[src/rtl/id_ex_stage.sv]
// ID/EX pipeline register with EX-stage operand forwarding and load-use interlock.
// Define ID_EX_FORWARD_EN to enable MEM/WB forwarding; without it decode interlocks on every in-flight writer.
module id_ex_stage #(
  parameter int XLEN = 32,
  parameter int RA   = 5
) (
  input  logic            CLK,
  input  logic            RST,
  input  logic            ID_VALID,
  output logic            ID_READY,
  input  logic [RA-1:0]   ID_RS1,
  input  logic [RA-1:0]   ID_RS2,
  input  logic [1:0]      ID_USE,
  input  logic [RA-1:0]   ID_RD,
  input  logic [XLEN-1:0] ID_RDATA1,
  input  logic [XLEN-1:0] ID_RDATA2,
  input  logic [XLEN-1:0] ID_IMM,
  input  logic [XLEN-1:0] ID_PC,
  input  logic [1:0]      ID_SRC_A,
  input  logic            ID_SRC_B,
  input  logic [3:0]      ID_CONTROL,
  input  logic [2:0]      ID_CTRL,
  input  logic            FLUSH,
  input  logic [RA-1:0]   MEM_RD,
  input  logic            MEM_REGWRITE,
  input  logic            MEM_MEMREAD,
  input  logic [XLEN-1:0] MEM_RESULT,
  input  logic [RA-1:0]   WB_RD,
  input  logic            WB_REGWRITE,
  input  logic [XLEN-1:0] WB_DATA,
  output logic [XLEN-1:0] X,
  output logic [XLEN-1:0] Y,
  output logic [3:0]      CONTROL,
  output logic            EX_VALID,
  output logic [RA-1:0]   EX_RD,
  output logic [2:0]      EX_CTRL,
  output logic [XLEN-1:0] EX_STORE_DATA
);
  localparam int CTRL_REGWRITE = 2;
  localparam int CTRL_MEMREAD  = 1;

  logic            ex_valid_q;
  logic [RA-1:0]   rs1_q, rs2_q, rd_q;
  logic [XLEN-1:0] rdata1_q, rdata2_q, imm_q, pc_q;
  logic [1:0]      src_a_q;
  logic            src_b_q;
  logic [3:0]      control_q;
  logic [2:0]      ctrl_q;

  logic            hazard;
  logic            bubble;
  logic [XLEN-1:0] op1, op2;

  // A writer with rd != 0 targeting rs; x0 is never a dependency.
  function automatic logic rs_hit(input logic [RA-1:0] rs, input logic [RA-1:0] rd, input logic wr);
    return wr && (rd != '0) && (rd == rs);
  endfunction

  function automatic logic src_wait(input logic [RA-1:0] rs);
`ifdef ID_EX_FORWARD_EN
    return rs_hit(rs, rd_q, ex_valid_q && ctrl_q[CTRL_MEMREAD]);
`else
    return rs_hit(rs, rd_q, ex_valid_q && ctrl_q[CTRL_REGWRITE]) ||
           rs_hit(rs, MEM_RD, MEM_REGWRITE) ||
           rs_hit(rs, WB_RD, WB_REGWRITE);
`endif
  endfunction

  // Handshake: ID_READY=0 means decode must hold its slot unchanged; an instruction
  // enters EX on an edge only when ID_VALID & ID_READY & ~FLUSH, otherwise a bubble does.
  always_comb begin
    hazard = ID_VALID && ((ID_USE[0] && src_wait(ID_RS1)) || (ID_USE[1] && src_wait(ID_RS2)));
    bubble = FLUSH || hazard;
  end

  assign ID_READY = ~hazard;

  always_ff @(posedge CLK) begin
    if (RST || bubble) begin
      ex_valid_q <= 1'b0;
      rs1_q      <= '0;
      rs2_q      <= '0;
      rd_q       <= '0;
      rdata1_q   <= '0;
      rdata2_q   <= '0;
      imm_q      <= '0;
      pc_q       <= '0;
      src_a_q    <= '0;
      src_b_q    <= 1'b0;
      control_q  <= '0;
      ctrl_q     <= '0;
    end else begin
      ex_valid_q <= ID_VALID;
      rs1_q      <= ID_RS1;
      rs2_q      <= ID_RS2;
      rd_q       <= ID_RD;
      rdata1_q   <= ID_RDATA1;
      rdata2_q   <= ID_RDATA2;
      imm_q      <= ID_IMM;
      pc_q       <= ID_PC;
      src_a_q    <= ID_SRC_A;
      src_b_q    <= ID_SRC_B;
      control_q  <= ID_CONTROL;
      ctrl_q     <= ID_VALID ? ID_CTRL : 3'b000;
    end
  end

`ifdef ID_EX_FORWARD_EN
  // Newest value wins: a non-load MEM result beats the WB value.
  function automatic logic [XLEN-1:0] fwd(input logic [RA-1:0] rs, input logic [XLEN-1:0] regval);
    if (rs_hit(rs, MEM_RD, MEM_REGWRITE && !MEM_MEMREAD)) return MEM_RESULT;
    if (rs_hit(rs, WB_RD, WB_REGWRITE)) return WB_DATA;
    return regval;
  endfunction

  always_comb begin
    op1 = fwd(rs1_q, rdata1_q);
    op2 = fwd(rs2_q, rdata2_q);
  end
`else
  logic unused_fwd_inputs;
  assign unused_fwd_inputs = ^{MEM_RESULT, WB_DATA, MEM_MEMREAD, rs1_q, rs2_q};

  always_comb begin
    op1 = rdata1_q;
    op2 = rdata2_q;
  end
`endif

  always_comb begin
    case (src_a_q)
      2'b00:   X = op1;
      2'b01:   X = pc_q;
      default: X = '0;
    endcase
  end

  assign Y             = src_b_q ? imm_q : op2;
  assign EX_STORE_DATA = op2;
  assign CONTROL       = control_q;
  assign EX_VALID      = ex_valid_q;
  assign EX_RD         = rd_q;
  assign EX_CTRL       = ctrl_q;

endmodule

[config.mk]
export PLATFORM = asap7
export DESIGN_NAME = id_ex_stage
export DESIGN_NICKNAME = d
export VERILOG_FILES = /design/src/rtl/id_ex_stage.sv
export SDC_FILE = /design/constraint.sdc
export NUM_CORES = 1
export LEC_CHECK = 0
export ABC_AREA = 1
export BUFFER_PORTS_ARGS = -buffer_cell BUFx2_ASAP7_75t_R
export CORE_UTILIZATION = 40
export CORNER = WC
export CTS_BUF_LIST = BUFx8_ASAP7_75t_R
export CTS_CLUSTER_SIZE = 25
export DETAILED_ROUTE_END_ITERATION = 10
export GPL_TIMING_DRIVEN = 0
export PLACE_DENSITY_LB_ADDON = 0.1
export SLEW_MARGIN = 20
export SYNTH_ARGS = -nofsm -noshare
export SYNTH_HDL_FRONTEND = slang
export SYNTH_SLANG_ARGS = --single-unit
export TNS_END_PERCENT = 30
[constraint.sdc]
# times in ps, capacitances in fF
create_clock -name CLK -period 690 [get_ports CLK]
set_input_delay 69 -clock CLK [delete_from_list [all_inputs] [get_ports CLK]]
set_output_delay 69 -clock CLK [all_outputs]
set_load 1 [all_outputs]
==> reports/metrics.cfg, run 1 <==
[route]
firstDrtPassIters = 4
remaining_drc_errors = 0
drtIter0Drc = 72
vias = 6557
drt-total-wl_microns = 2230
ant_nets = 0
vias_per_cell = 5.47
wl_per_cell_microns = 1.86

[clock_network]
clk_latency_ps = 90
cts.reportedPaths.clkPinSlew_ps = 29
clock-sinks = 144
numCtsBuffers = 17
ctsHoldBuffers = 0
clock_path_buffers = 2
post-cts-setup-buffers = 0
cts.repair.resized = 0
cts_tree = built
cts.htree.levels = 4
ctsRootBufferMaster = BUFx8

[grt]
grt_pass1_wl_microns = 3460
grt_max_degree = 17
grtUsageTotal = 0.0793
first_global_vias = 6833
grt-ovfl-total = 0

[power]
peakVddDrop_mv = 1.07
p_sw_mw = 0.124
internal_power_mw = 0.316
power_density_nw_per_um2 = 3120
p_seq_frac = 0.465
p_comb_frac = 0.184
p_clk_frac = 0.351
leakage_nw = 1710
power.total_mw = 0.442
p_sw_frac = 0.281

[setup_path]
r2r_slack_ps = 216
path_class = flop to primary output
worstPathRequired_ps = 621
crit_fanout = 10
cp.arrival_ps = 556
end_kind = primary output
start_kind = flop

[synth]
synthDistinctLibCells = 23
ys_seq_elements = 144
yosys-top-cells-area = DFFHQNx1 (37%), NOR3x2 (23%), INVx1 (10%)
yosysSeqAreaShare = 0.373
synthesis.nets = 1001
synthCells = 765
yosysWarnings = 1
synth_area_per_cell_sq_um = 0.147
syn_area_sq_um = 113
netlist.area_leader.share = 0.373
synth_ff_type = DFFHQNx1
synthArstFlopShare = 0
yosysTopAreaCell = DFFHQNx1

[die]
design.portCount = 346
core_area_sq_um = 276
initial_core_util = 0.409
fp.dieH_microns = 18.8
row_count = 61
die_w_microns = 18.8
die_area_sq_um = 353

[cells_and_area]
area_delta_synth_final_pct = 25.9
final_cell_mix = BUFx2 (308), INVx1 (262), DFFHQNx1 (144)
final_common_cell = BUFx2
fin_util = 0.514
fillers = 1479
fin_nets = 1300
drive_gt1_frac = 0.445
multi_input_area_sq_um = 53.8
n_antenna_cell = 0
layout.cells.non_filler = 1199
seqCellArea_sq_um = 42.0

[min_path]
hold_path.class = input pin to flop

[place]
hpwl_microns = 1830
place_congestion = 0.543
port_buffers = 280
post-place-cells = 1167

[sta]
rsz0062_at_grt = no
setup_tns_ps = 0
max_freq_ghz = 1.60
fin_crit_sh = 0.905
timing.slew.headroom = 0.407
worst-slew-pin-transition_ps = 190
final_max_slew_viol_count = 0
min_period_ps = 625
finalSetupViolations = 0
hold_violations = 0
fin_skew_ps = 6.32

[job]
cap_violations = 0

[status]
status = finished clean

-- cell usage after synthesis (2+ instances only) --
library cell / count
BUFx12f: 10
AND3x1: 2
NOR2x1: 50
NOR3x2: 89
BUFx3: 5
OAI21x1: 4
NAND2x1: 5
INVx2: 3
INVx1: 260
XNOR2x2: 11
AO21x1: 32
AO22x1: 32
AND2x2: 3
DFFHQNx1: 144
BUFx2: 28
AOI21x1: 4
XOR2x2: 17
NOR3x1: 55
NAND3x1: 7
-- worst max-delay path, stage by stage (launching register included) --
cell and delay (ps):
DFFHQNx1 107, XOR2x2 65, NAND3x1 19, NOR3x1 20, NOR2x1 24, AOI21x1 26
INVx1 19, AOI21x1 22, BUFx6f 33, BUFx12f 35, BUFx12f 43, INVx2 14
BUFx2 30
-- worst paths after layout --
path                        from              endpoint  depth (start not counted)
min                ID_RDATA1[24]    op1[24]$_SDFF_PP0_                          3
max reg2reg  EX_RD[1]$_SDFF_PP0_  imm_q[26]$_SDFF_PP0_                         11
max          EX_RD[1]$_SDFF_PP0_              ID_READY                         12
min reg2reg  EX_VALID$_SDFF_PP0_   EX_VALID$_SDFF_PP0_                          8
-- metrics by stage --
stage | setup slack (ps) | instance area (sq um) | hold slack, ps
floorplan | 222 | 113 | 76.6
global placement | 162 | 137 | 104
detailed placement | 161 | 137 | 105
CTS | 58.1 | 142 | 6.07
global route | 38.7 | 142 | 3.57
finish | 65.5 | 142 | 8.94
-- logic make-up (layout without fill, tap and decap cells) --
kind of cell           count (synthesis)  in the layout  share of synthesized area
XOR/XNOR                              28             28                     0.0399
buffers and inverters                307            619                      0.149
AO/OA/AOI/OAI                         73             73                     0.0713
AND/OR/NAND/NOR                      213            213                      0.367
flip-flops                           144            144                      0.373
-- flip-flops by register name, summed over array words and instances, names as in the netlist --
signal / cells
EX_STORE_DATA: 32
imm_q: 32
src_a_q: 2
src_b_q: 1
EX_CTRL: 3
CONTROL: 4
op1: 32
EX_VALID: 1
EX_RD: 5
pc_q: 32
-- cell type report --
type,count,share of cell area
Multi-Input combinational cell,314,0.380
Clock buffer,17,0.0210
Clock inverter,15,0.0153
Buffer,44,0.0370
Sequential cell,144,0.296
Inverter,263,0.0815
Tap cell,122,0.0251
Timing Repair Buffer,280,0.144
-- layer usage --
| metal | routed length (microns) | vias to the layer above | track usage |
|---|---|---|---|
| M7 | 0 | - | 0 |
| M6 | 0 | 0 | 0 |
| M5 | 187 | 0 | 0.0426 |
| M4 | 251 | 160 | 0.0414 |
| M3 | 941 | 370 | 0.142 |
| M2 | 851 | 3252 | 0.169 |
| M1 | - | 2775 | - |
-- power by group through the flow --
stage,combinational [mW],sequential (mW),clock [mW]
floorplan,0.0554,0.212,0
global placement,0.0822,0.212,0
detailed placement,0.0824,0.212,0
CTS,0.0826,0.206,0.158
global route,0.0860,0.206,0.165
finish,0.0815,0.206,0.155
(Power assumes the default switching activity.)
==> run 2: changes to the inputs <==
==> constraint.sdc (replaced) <==
# times in ps, capacitances in fF
create_clock -name CLK -period 530 [get_ports CLK]
set_input_delay 53 -clock CLK [delete_from_list [all_inputs] [get_ports CLK]]
set_output_delay 53 -clock CLK [all_outputs]
set_load 2 [all_outputs]
==> reports/metrics.cfg, run 2 (synthesized netlist as in run 1, its figures left out) <==
[status]
status = complete, but fails checks  ; was finished clean
violations = setup timing

[power]
p_sw_mw = 0.168  ; was 0.124 mW
power_density_nw_per_um2 = 3970  ; was 3120 nW/um^2
peakVddDrop_mv = 1.48  ; was 1.07 mV
p_seq_frac = 0.456  ; was 0.465
p_comb_frac = 0.200  ; was 0.184
p_clk_frac = 0.344  ; was 0.351
internal_power_mw = 0.418  ; was 0.316 mW
leakage_nw = 1810  ; was 1710 nW
p_sw_frac = 0.285  ; was 0.281

[die]
die_w_microns = 18.8  ; unchanged
fp.dieH_microns = 18.8  ; unchanged
initial_core_util = 0.409  ; unchanged
row_count = 61  ; unchanged
die_area_sq_um = 353  ; unchanged
core_area_sq_um = 276  ; unchanged
design.portCount = 346  ; unchanged

[place]
port_buffers = 280  ; unchanged
post_dp_cell_area_sq_um = 137  ; unchanged
place_congestion = 0.543  ; unchanged
hpwl_microns = 1830  ; unchanged
post-place-cells = 1167  ; unchanged

[cells_and_area]
area_delta_synth_final_pct = 31.5  ; was 25.9%
drive_gt1_frac = 0.485  ; was 0.445
fin_area_sq_um = 148  ; was 142 sq um
layout.cells.non_filler = 1283  ; was 1199
n_antenna_cell = 0  ; unchanged
final_common_cell = BUFx2  ; unchanged
seqCellArea_sq_um = 42.0  ; unchanged
fillers = 1468  ; was 1479
fin_nets = 1384  ; was 1300
multi_input_area_sq_um = 53.8  ; unchanged
fin_util = 0.537  ; was 0.514
final_cell_mix = BUFx2 (390), INVx1 (262), DFFHQNx1 (144)  ; was BUFx2 (308), INVx1 (262), DFFHQNx1 (144)

[setup_path]
reg2reg_to = imm_q[26]$_SDFF_PP0_  ; unchanged
regToRegStartpoint = EX_RD[4]$_SDFF_PP0_  ; was EX_RD[1]$_SDFF_PP0_
critPathMaxStageDelay_ps = 102  ; was 107 ps
worstPathRequired_ps = 477  ; was 621 ps
worstPathBufferInverterCount = 5  ; was 6
r2r_slack_ps = 18  ; was 216 ps
worst-path-stages = 11  ; was 12
crit_fanout = 4  ; was 10
worstPathCellList = XOR2x2 > NAND3x1 > NOR3x1 > NOR2x1 > AOI21x1 > INVx1 > AOI21x1 > BUFx6f > BUFx16f > INVx3 > BUFx6f  ; was XOR2x2 > NAND3x1 > NOR3x1 > NOR2x1 > AOI21x1 > INVx1 > AOI21x1 > BUFx6f > BUFx12f > BUFx12f > INVx2 > BUFx2
path_class = flop to primary output  ; unchanged
worst_r2r_path_depth = 12  ; was 11
cp_top_family = buffers and inverters  ; unchanged
start_kind = flop  ; unchanged
slowest_stage = DFFHQNx1  ; unchanged
critPathCapture = ID_READY  ; unchanged
cp-startpoint = EX_RD[4]$_SDFF_PP0_  ; was EX_RD[1]$_SDFF_PP0_
end_kind = primary output  ; unchanged
cp.arrival_ps = 479  ; was 556 ps

[clock_network]
cts.htree.levels = 4  ; unchanged
cts.reportedPaths.clkPinSlew_ps = 29  ; about the same
clock-sinks = 144  ; unchanged
numCtsBuffers = 17  ; unchanged
cts_tree = built  ; unchanged
clock_path_buffers = 2  ; unchanged
clk_latency_ps = 90  ; about the same
ctsRootBufferMaster = BUFx8  ; unchanged

[sta]
max_freq_ghz = 1.88
hold_violations = 0  ; unchanged
timing.slew.headroom = 0.405  ; was 0.407
finalSetupViolations = 1  ; was 0
final_max_slew_viol_count = 0  ; unchanged
fin_skew_ps = 6.37  ; was 6.32 ps
min_period_ps = 532
worst-slew-pin-transition_ps = 190  ; about the same
rsz0062_at_grt = yes  ; was no
setup_tns_ps = -1.53  ; was 0 ps
fin_crit_sh = 1.00
timing.final.ws_setup_ps = -1.53  ; was 65.5 ps
hold_ws_ps = 2.57  ; was 8.94 ps

[grt]
grt_pass1_wl_microns = 3550  ; was 3460 microns
first_global_vias = 7155  ; was 6833
grt_max_degree = 17  ; unchanged
grt-ovfl-total = 0  ; unchanged
grtUsageTotal = 0.0809  ; was 0.0793

[route]
wirelength_m2_microns = 882  ; was 851 microns
vias = 6883  ; was 6557
wl_per_cell_microns = 1.78  ; was 1.86 microns
ant_nets = 0  ; unchanged
vias_per_cell = 5.36  ; was 5.47
drtIter0Drc = 80  ; was 72
drt-total-wl_microns = 2290  ; was 2230 microns
wl_m3_microns = 1010  ; was 941 microns
firstDrtPassIters = 4  ; unchanged
remaining_drc_errors = 0  ; unchanged
wl_m4_microns = 230  ; was 251 microns

[min_path]
hold_path.class = input pin to flop  ; unchanged

[job]
cap_violations = 0  ; unchanged

[run 2: cell types whose count changed in the layout (fill, tap and decap cells not counted)]
cell / change
BUFx2: +82
BUFx6f: +2
BUFx12f: -1
BUFx16f: +1
INVx2: -1
INVx3: +1
[run 2: what timing repair did]
item                       in CTS  in global routing
resized for setup               5                  2
hold endpoints to repair       59                 18
pin swaps                       8                  2
setup buffers                   7                  1
hold buffers                   59                 18
setup endpoints to repair       1                 13
[run 2: cell type report]
class                      instances  area share
buffer                            43      0.0341
clock buffer                      17      0.0201
clock inverter                    15      0.0147
inverter                         263      0.0781
multi-input combinational        314       0.364
sequential                       144       0.284
tap                              122      0.0240
timing repair buffer             365       0.182
[run 2: per-stage QoR]
step	setup slack (ps)	power, mW
6_report	-1.53	0.587
4_1_cts	-9.26	0.591
2_1_floorplan	70.4	0.351
3_5_place_dp	13.9	0.387
5_1_grt	-25.2	0.606
3_3_place_gp	14.5	0.387
[run 2: how the worst min path moves through the flow]
stage | start | to | slack (ps) | cells after the start
6_report | ID_RDATA2[9] | EX_STORE_DATA[9]$_SDFF_PP0_ | 3 | 3
5_1_grt | ID_RDATA2[15] | EX_STORE_DATA[15]$_SDFF_PP0_ | 0.1 | 3
4_1_cts | ID_PC[13] | pc_q[13]$_SDFF_PP0_ | 0.3 | 3
3_5_place_dp | ID_CTRL[2] | EX_CTRL[2]$_SDFF_PP0_ | 89 | 3
3_3_place_gp | ID_CTRL[0] | EX_CTRL[0]$_SDFF_PP0_ | 88 | 3
2_1_floorplan | ID_CTRL[0] | EX_CTRL[0]$_SDFF_PP0_ | 61 | 2
[run 2: per-layer routing]
| metal | track usage | vias up | part of all wire |
|---|---|---|---|
| M1 | - | 2942 | - |
| M2 | 0.174 | 3412 | 0.39 |
| M3 | 0.152 | 380 | 0.44 |
| M4 | 0.0366 | 149 | 0.10 |
| M5 | 0.0375 | 0 | 0.071 |
| M6 | 0 | 0 | 0 |
| M7 | 0 | - | 0 |
[run 2: power groups by stage]
stage / clock network [mW] / logic [mW] / registers, mW
2_1_floorplan: 0 / 0.0754 / 0.276
3_3_place_gp: 0 / 0.110 / 0.276
3_5_place_dp: 0 / 0.111 / 0.276
4_1_cts: 0.206 / 0.117 / 0.268
5_1_grt: 0.214 / 0.124 / 0.268
6_report: 0.202 / 0.118 / 0.268
[run 2: worst min-delay path: cells and delay by family]
family / cells / cell delay, ps
and+or+nand+nor: 1 / 21
buffers and inverters: 2 / 42
==> run 3: changes to the inputs <==
==> constraint.sdc (replaced) <==
# times in ps, capacitances in fF
create_clock -name CLK -period 530 [get_ports CLK]
set_input_delay 53 -clock CLK [delete_from_list [all_inputs] [get_ports CLK]]
set_output_delay 53 -clock CLK [all_outputs]
set_load 10 [all_outputs]
==> reports/metrics.cfg, run 3 (synthesized netlist as in run 1, its figures left out) <==
[cells_and_area]
drive_gt1_frac = 0.484  ; was 0.485
fin_nets = 1382  ; was 1384
n_antenna_cell = 0  ; unchanged
final_cell_mix = BUFx2 (387), INVx1 (262), DFFHQNx1 (144)  ; was BUFx2 (390), INVx1 (262), DFFHQNx1 (144)
fin_area_sq_um = 148  ; about the same
final_common_cell = BUFx2  ; unchanged
area_delta_synth_final_pct = 31.6  ; was 31.5%
layout.cells.non_filler = 1281  ; was 1283

[place]
hpwl_microns = 1830  ; unchanged
dp_slack_ps = -7.53  ; was 13.9 ps
post_dp_cell_area_sq_um = 137  ; unchanged
place_congestion = 0.543  ; unchanged
port_buffers = 280  ; unchanged
post-place-cells = 1167  ; unchanged

[grt]
grtUsagem2 = 0.173  ; was 0.174
grt_pass1_wl_microns = 3540  ; was 3550 microns
grt-ovfl-total = 0  ; unchanged
busiest_layer = M2  ; unchanged
grt_use_m3 = 0.153  ; was 0.152
grt_max_degree = 17  ; unchanged
grtUsageTotal = 0.0809  ; about the same
first_global_vias = 7139  ; was 7155
use_m4 = 0.0365  ; was 0.0366

[die]
design.portCount = 346  ; unchanged
die_w_microns = 18.8  ; unchanged
die_area_sq_um = 353  ; unchanged
fp.dieH_microns = 18.8  ; unchanged
initial_core_util = 0.409  ; unchanged
row_count = 61  ; unchanged
core_area_sq_um = 276  ; unchanged

[setup_path]
worstPathCellList = XOR2x2 > NAND3x1 > NOR3x1 > NOR2x1 > AOI21x1 > INVx1 > AOI21x1 > BUFx6f > BUFx16f > INVx5 > BUFx12f  ; was XOR2x2 > NAND3x1 > NOR3x1 > NOR2x1 > AOI21x1 > INVx1 > AOI21x1 > BUFx6f > BUFx16f > INVx3 > BUFx6f
end_kind = primary output  ; unchanged
regToRegStartpoint = EX_RD[4]$_SDFF_PP0_  ; unchanged
crit_fanout = 4  ; unchanged
crit_path_frequent_cell = AOI21x1
slowest_stage = DFFHQNx1  ; unchanged
path_class = flop to primary output  ; unchanged
worstPathRequired_ps = 477  ; about the same
reg2reg_to = EX_STORE_DATA[18]$_SDFF_PP0_  ; was imm_q[26]$_SDFF_PP0_
worstPathBufferInverterCount = 5  ; unchanged
cp.arrival_ps = 481  ; was 479 ps
worst_r2r_path_depth = 12  ; unchanged
start_kind = flop  ; unchanged
critPathMaxStageDelay_ps = 102  ; about the same
cp_top_family = buffers and inverters  ; unchanged
r2r_slack_ps = -1  ; was 18 ps

[clock_network]
ctsRootBufferMaster = BUFx8  ; unchanged
clock-sinks = 144  ; unchanged
clk_latency_ps = 90  ; about the same
cts_tree = built  ; unchanged
cts.htree.levels = 4  ; unchanged
clock_path_buffers = 2  ; unchanged
cts.reportedPaths.clkPinSlew_ps = 29  ; about the same
numCtsBuffers = 17  ; unchanged

[sta]
final_max_slew_viol_count = 0  ; unchanged
min_period_ps = 534  ; was 532 ps
finalSetupViolations = 9  ; was 1
timing.final.ws_setup_ps = -4.33  ; was -1.53 ps
rsz0062_at_grt = yes  ; unchanged
fin_crit_sh = 1.01  ; was 1.00
hold_violations = 0  ; unchanged
max_freq_ghz = 1.87  ; was 1.88 GHz
timing.slew.headroom = 0.406  ; was 0.405
worst-slew-pin-transition_ps = 190  ; about the same
fin_skew_ps = 6.06  ; was 6.37 ps

[route]
firstDrtPassIters = 4  ; unchanged
wl_m4_microns = 227  ; was 230 microns
wl_per_cell_microns = 1.79  ; was 1.78 microns
vias_per_cell = 5.36  ; about the same
drtIter0Drc = 73  ; was 80
drt-total-wl_microns = 2290  ; about the same
ant_nets = 0  ; unchanged
wirelength_m2_microns = 880  ; was 882 microns
remaining_drc_errors = 0  ; unchanged
vias = 6870  ; was 6883
wl_m3_microns = 1020  ; was 1010 microns

[min_path]
hold_path.class = input pin to flop  ; unchanged
holdPathStages = 3  ; unchanged
holdPathEnd = EX_STORE_DATA[9]$_SDFF_PP0_  ; unchanged
hp-start = ID_RDATA2[9]  ; unchanged

[power]
internal_power_mw = 0.418  ; about the same
p_seq_frac = 0.434  ; was 0.456
p_comb_frac = 0.238  ; was 0.200
p_clk_frac = 0.328  ; was 0.344
power_density_nw_per_um2 = 4160  ; was 3970 nW/um^2
peakVddDrop_mv = 1.51  ; was 1.48 mV
p_sw_mw = 0.196  ; was 0.168 mW
leakage_nw = 1820  ; was 1810 nW
power.total_mw = 0.616  ; was 0.587 mW
p_sw_frac = 0.318  ; was 0.285

[status]
violations = setup timing  ; unchanged
status = complete, but fails checks  ; unchanged

[job]
cap_violations = 0  ; unchanged

[run 3: cell types whose count changed in the layout (fill, tap and decap cells not counted), sizes merged]
cell and delta:
BUF -2
[run 3: area by class of cell]
cell class              count  area (sq um)
fillers                  1472           128
multi-input cells         314          53.8
flip-flops and latches    144          42.0
repair buffers            363          27.0
inverters                 263          11.6
plain buffers              43          5.04
well taps                 122          3.56
clock buffers              17          2.97
clock inverters            15          2.17
[run 3: power by group through the flow]
stage | sequential, mW | combinational (mW) | clock, mW
after floorplan | 0.276 | 0.104 | 0
after global placement | 0.276 | 0.139 | 0
after detailed placement | 0.276 | 0.139 | 0
after CTS | 0.268 | 0.146 | 0.206
after global routing | 0.268 | 0.153 | 0.214
final | 0.268 | 0.147 | 0.202
[run 3: tightest hold or removal path, delay by kind of cell]
family / cells / cell delay, ps
buffers and inverters: 2 / 42
AND/OR/NAND/NOR: 1 / 21
[run 3: worst max-delay path by stage]
stage | startpoint | endpoint | slack [ps] | depth (start not counted)
finish | EX_RD[4]$_SDFF_PP0_ | ID_READY | -4 | 11
global route | EX_RD[1]$_SDFF_PP0_ | ID_READY | -30 | 11
detailed placement | EX_RD[1]$_SDFF_PP0_ | ID_READY | -8 | 12
floorplan | EX_RD[2]$_SDFF_PP0_ | ID_READY | 8 | 12
CTS | EX_RD[1]$_SDFF_PP0_ | ID_READY | -15 | 11
global placement | EX_RD[1]$_SDFF_PP0_ | ID_READY | -7 | 12
[run 3: per-stage QoR]
step	TNS, ps	hold slack [ps]	utilization
6_report	-11.6	2.79	0.537
5_1_grt	-1329	0.157	0.537
4_1_cts	-19.4	0.00861	0.532
3_5_place_dp	-7.53	89.3	0.495
3_3_place_gp	-6.92	88.4	0.495
2_1_floorplan	0	60.6	-
[run 3: layer usage]
metal | up-vias | part of all wire
M1 | 2937 | -
M2 | 3419 | 0.38
M3 | 365 | 0.45
M4 | 149 | 0.099
M5 | 0 | 0.070
M6 | 0 | 0
M7 | - | 0
[run 3: what timing repair did]
action	CTS	global route
pin swaps	8	2
gates cloned	0	1
gates resized for setup	9	5
hold buffers	57	17
setup buffers	7	1
hold endpoints to repair	57	17
setup endpoints to repair	1	82
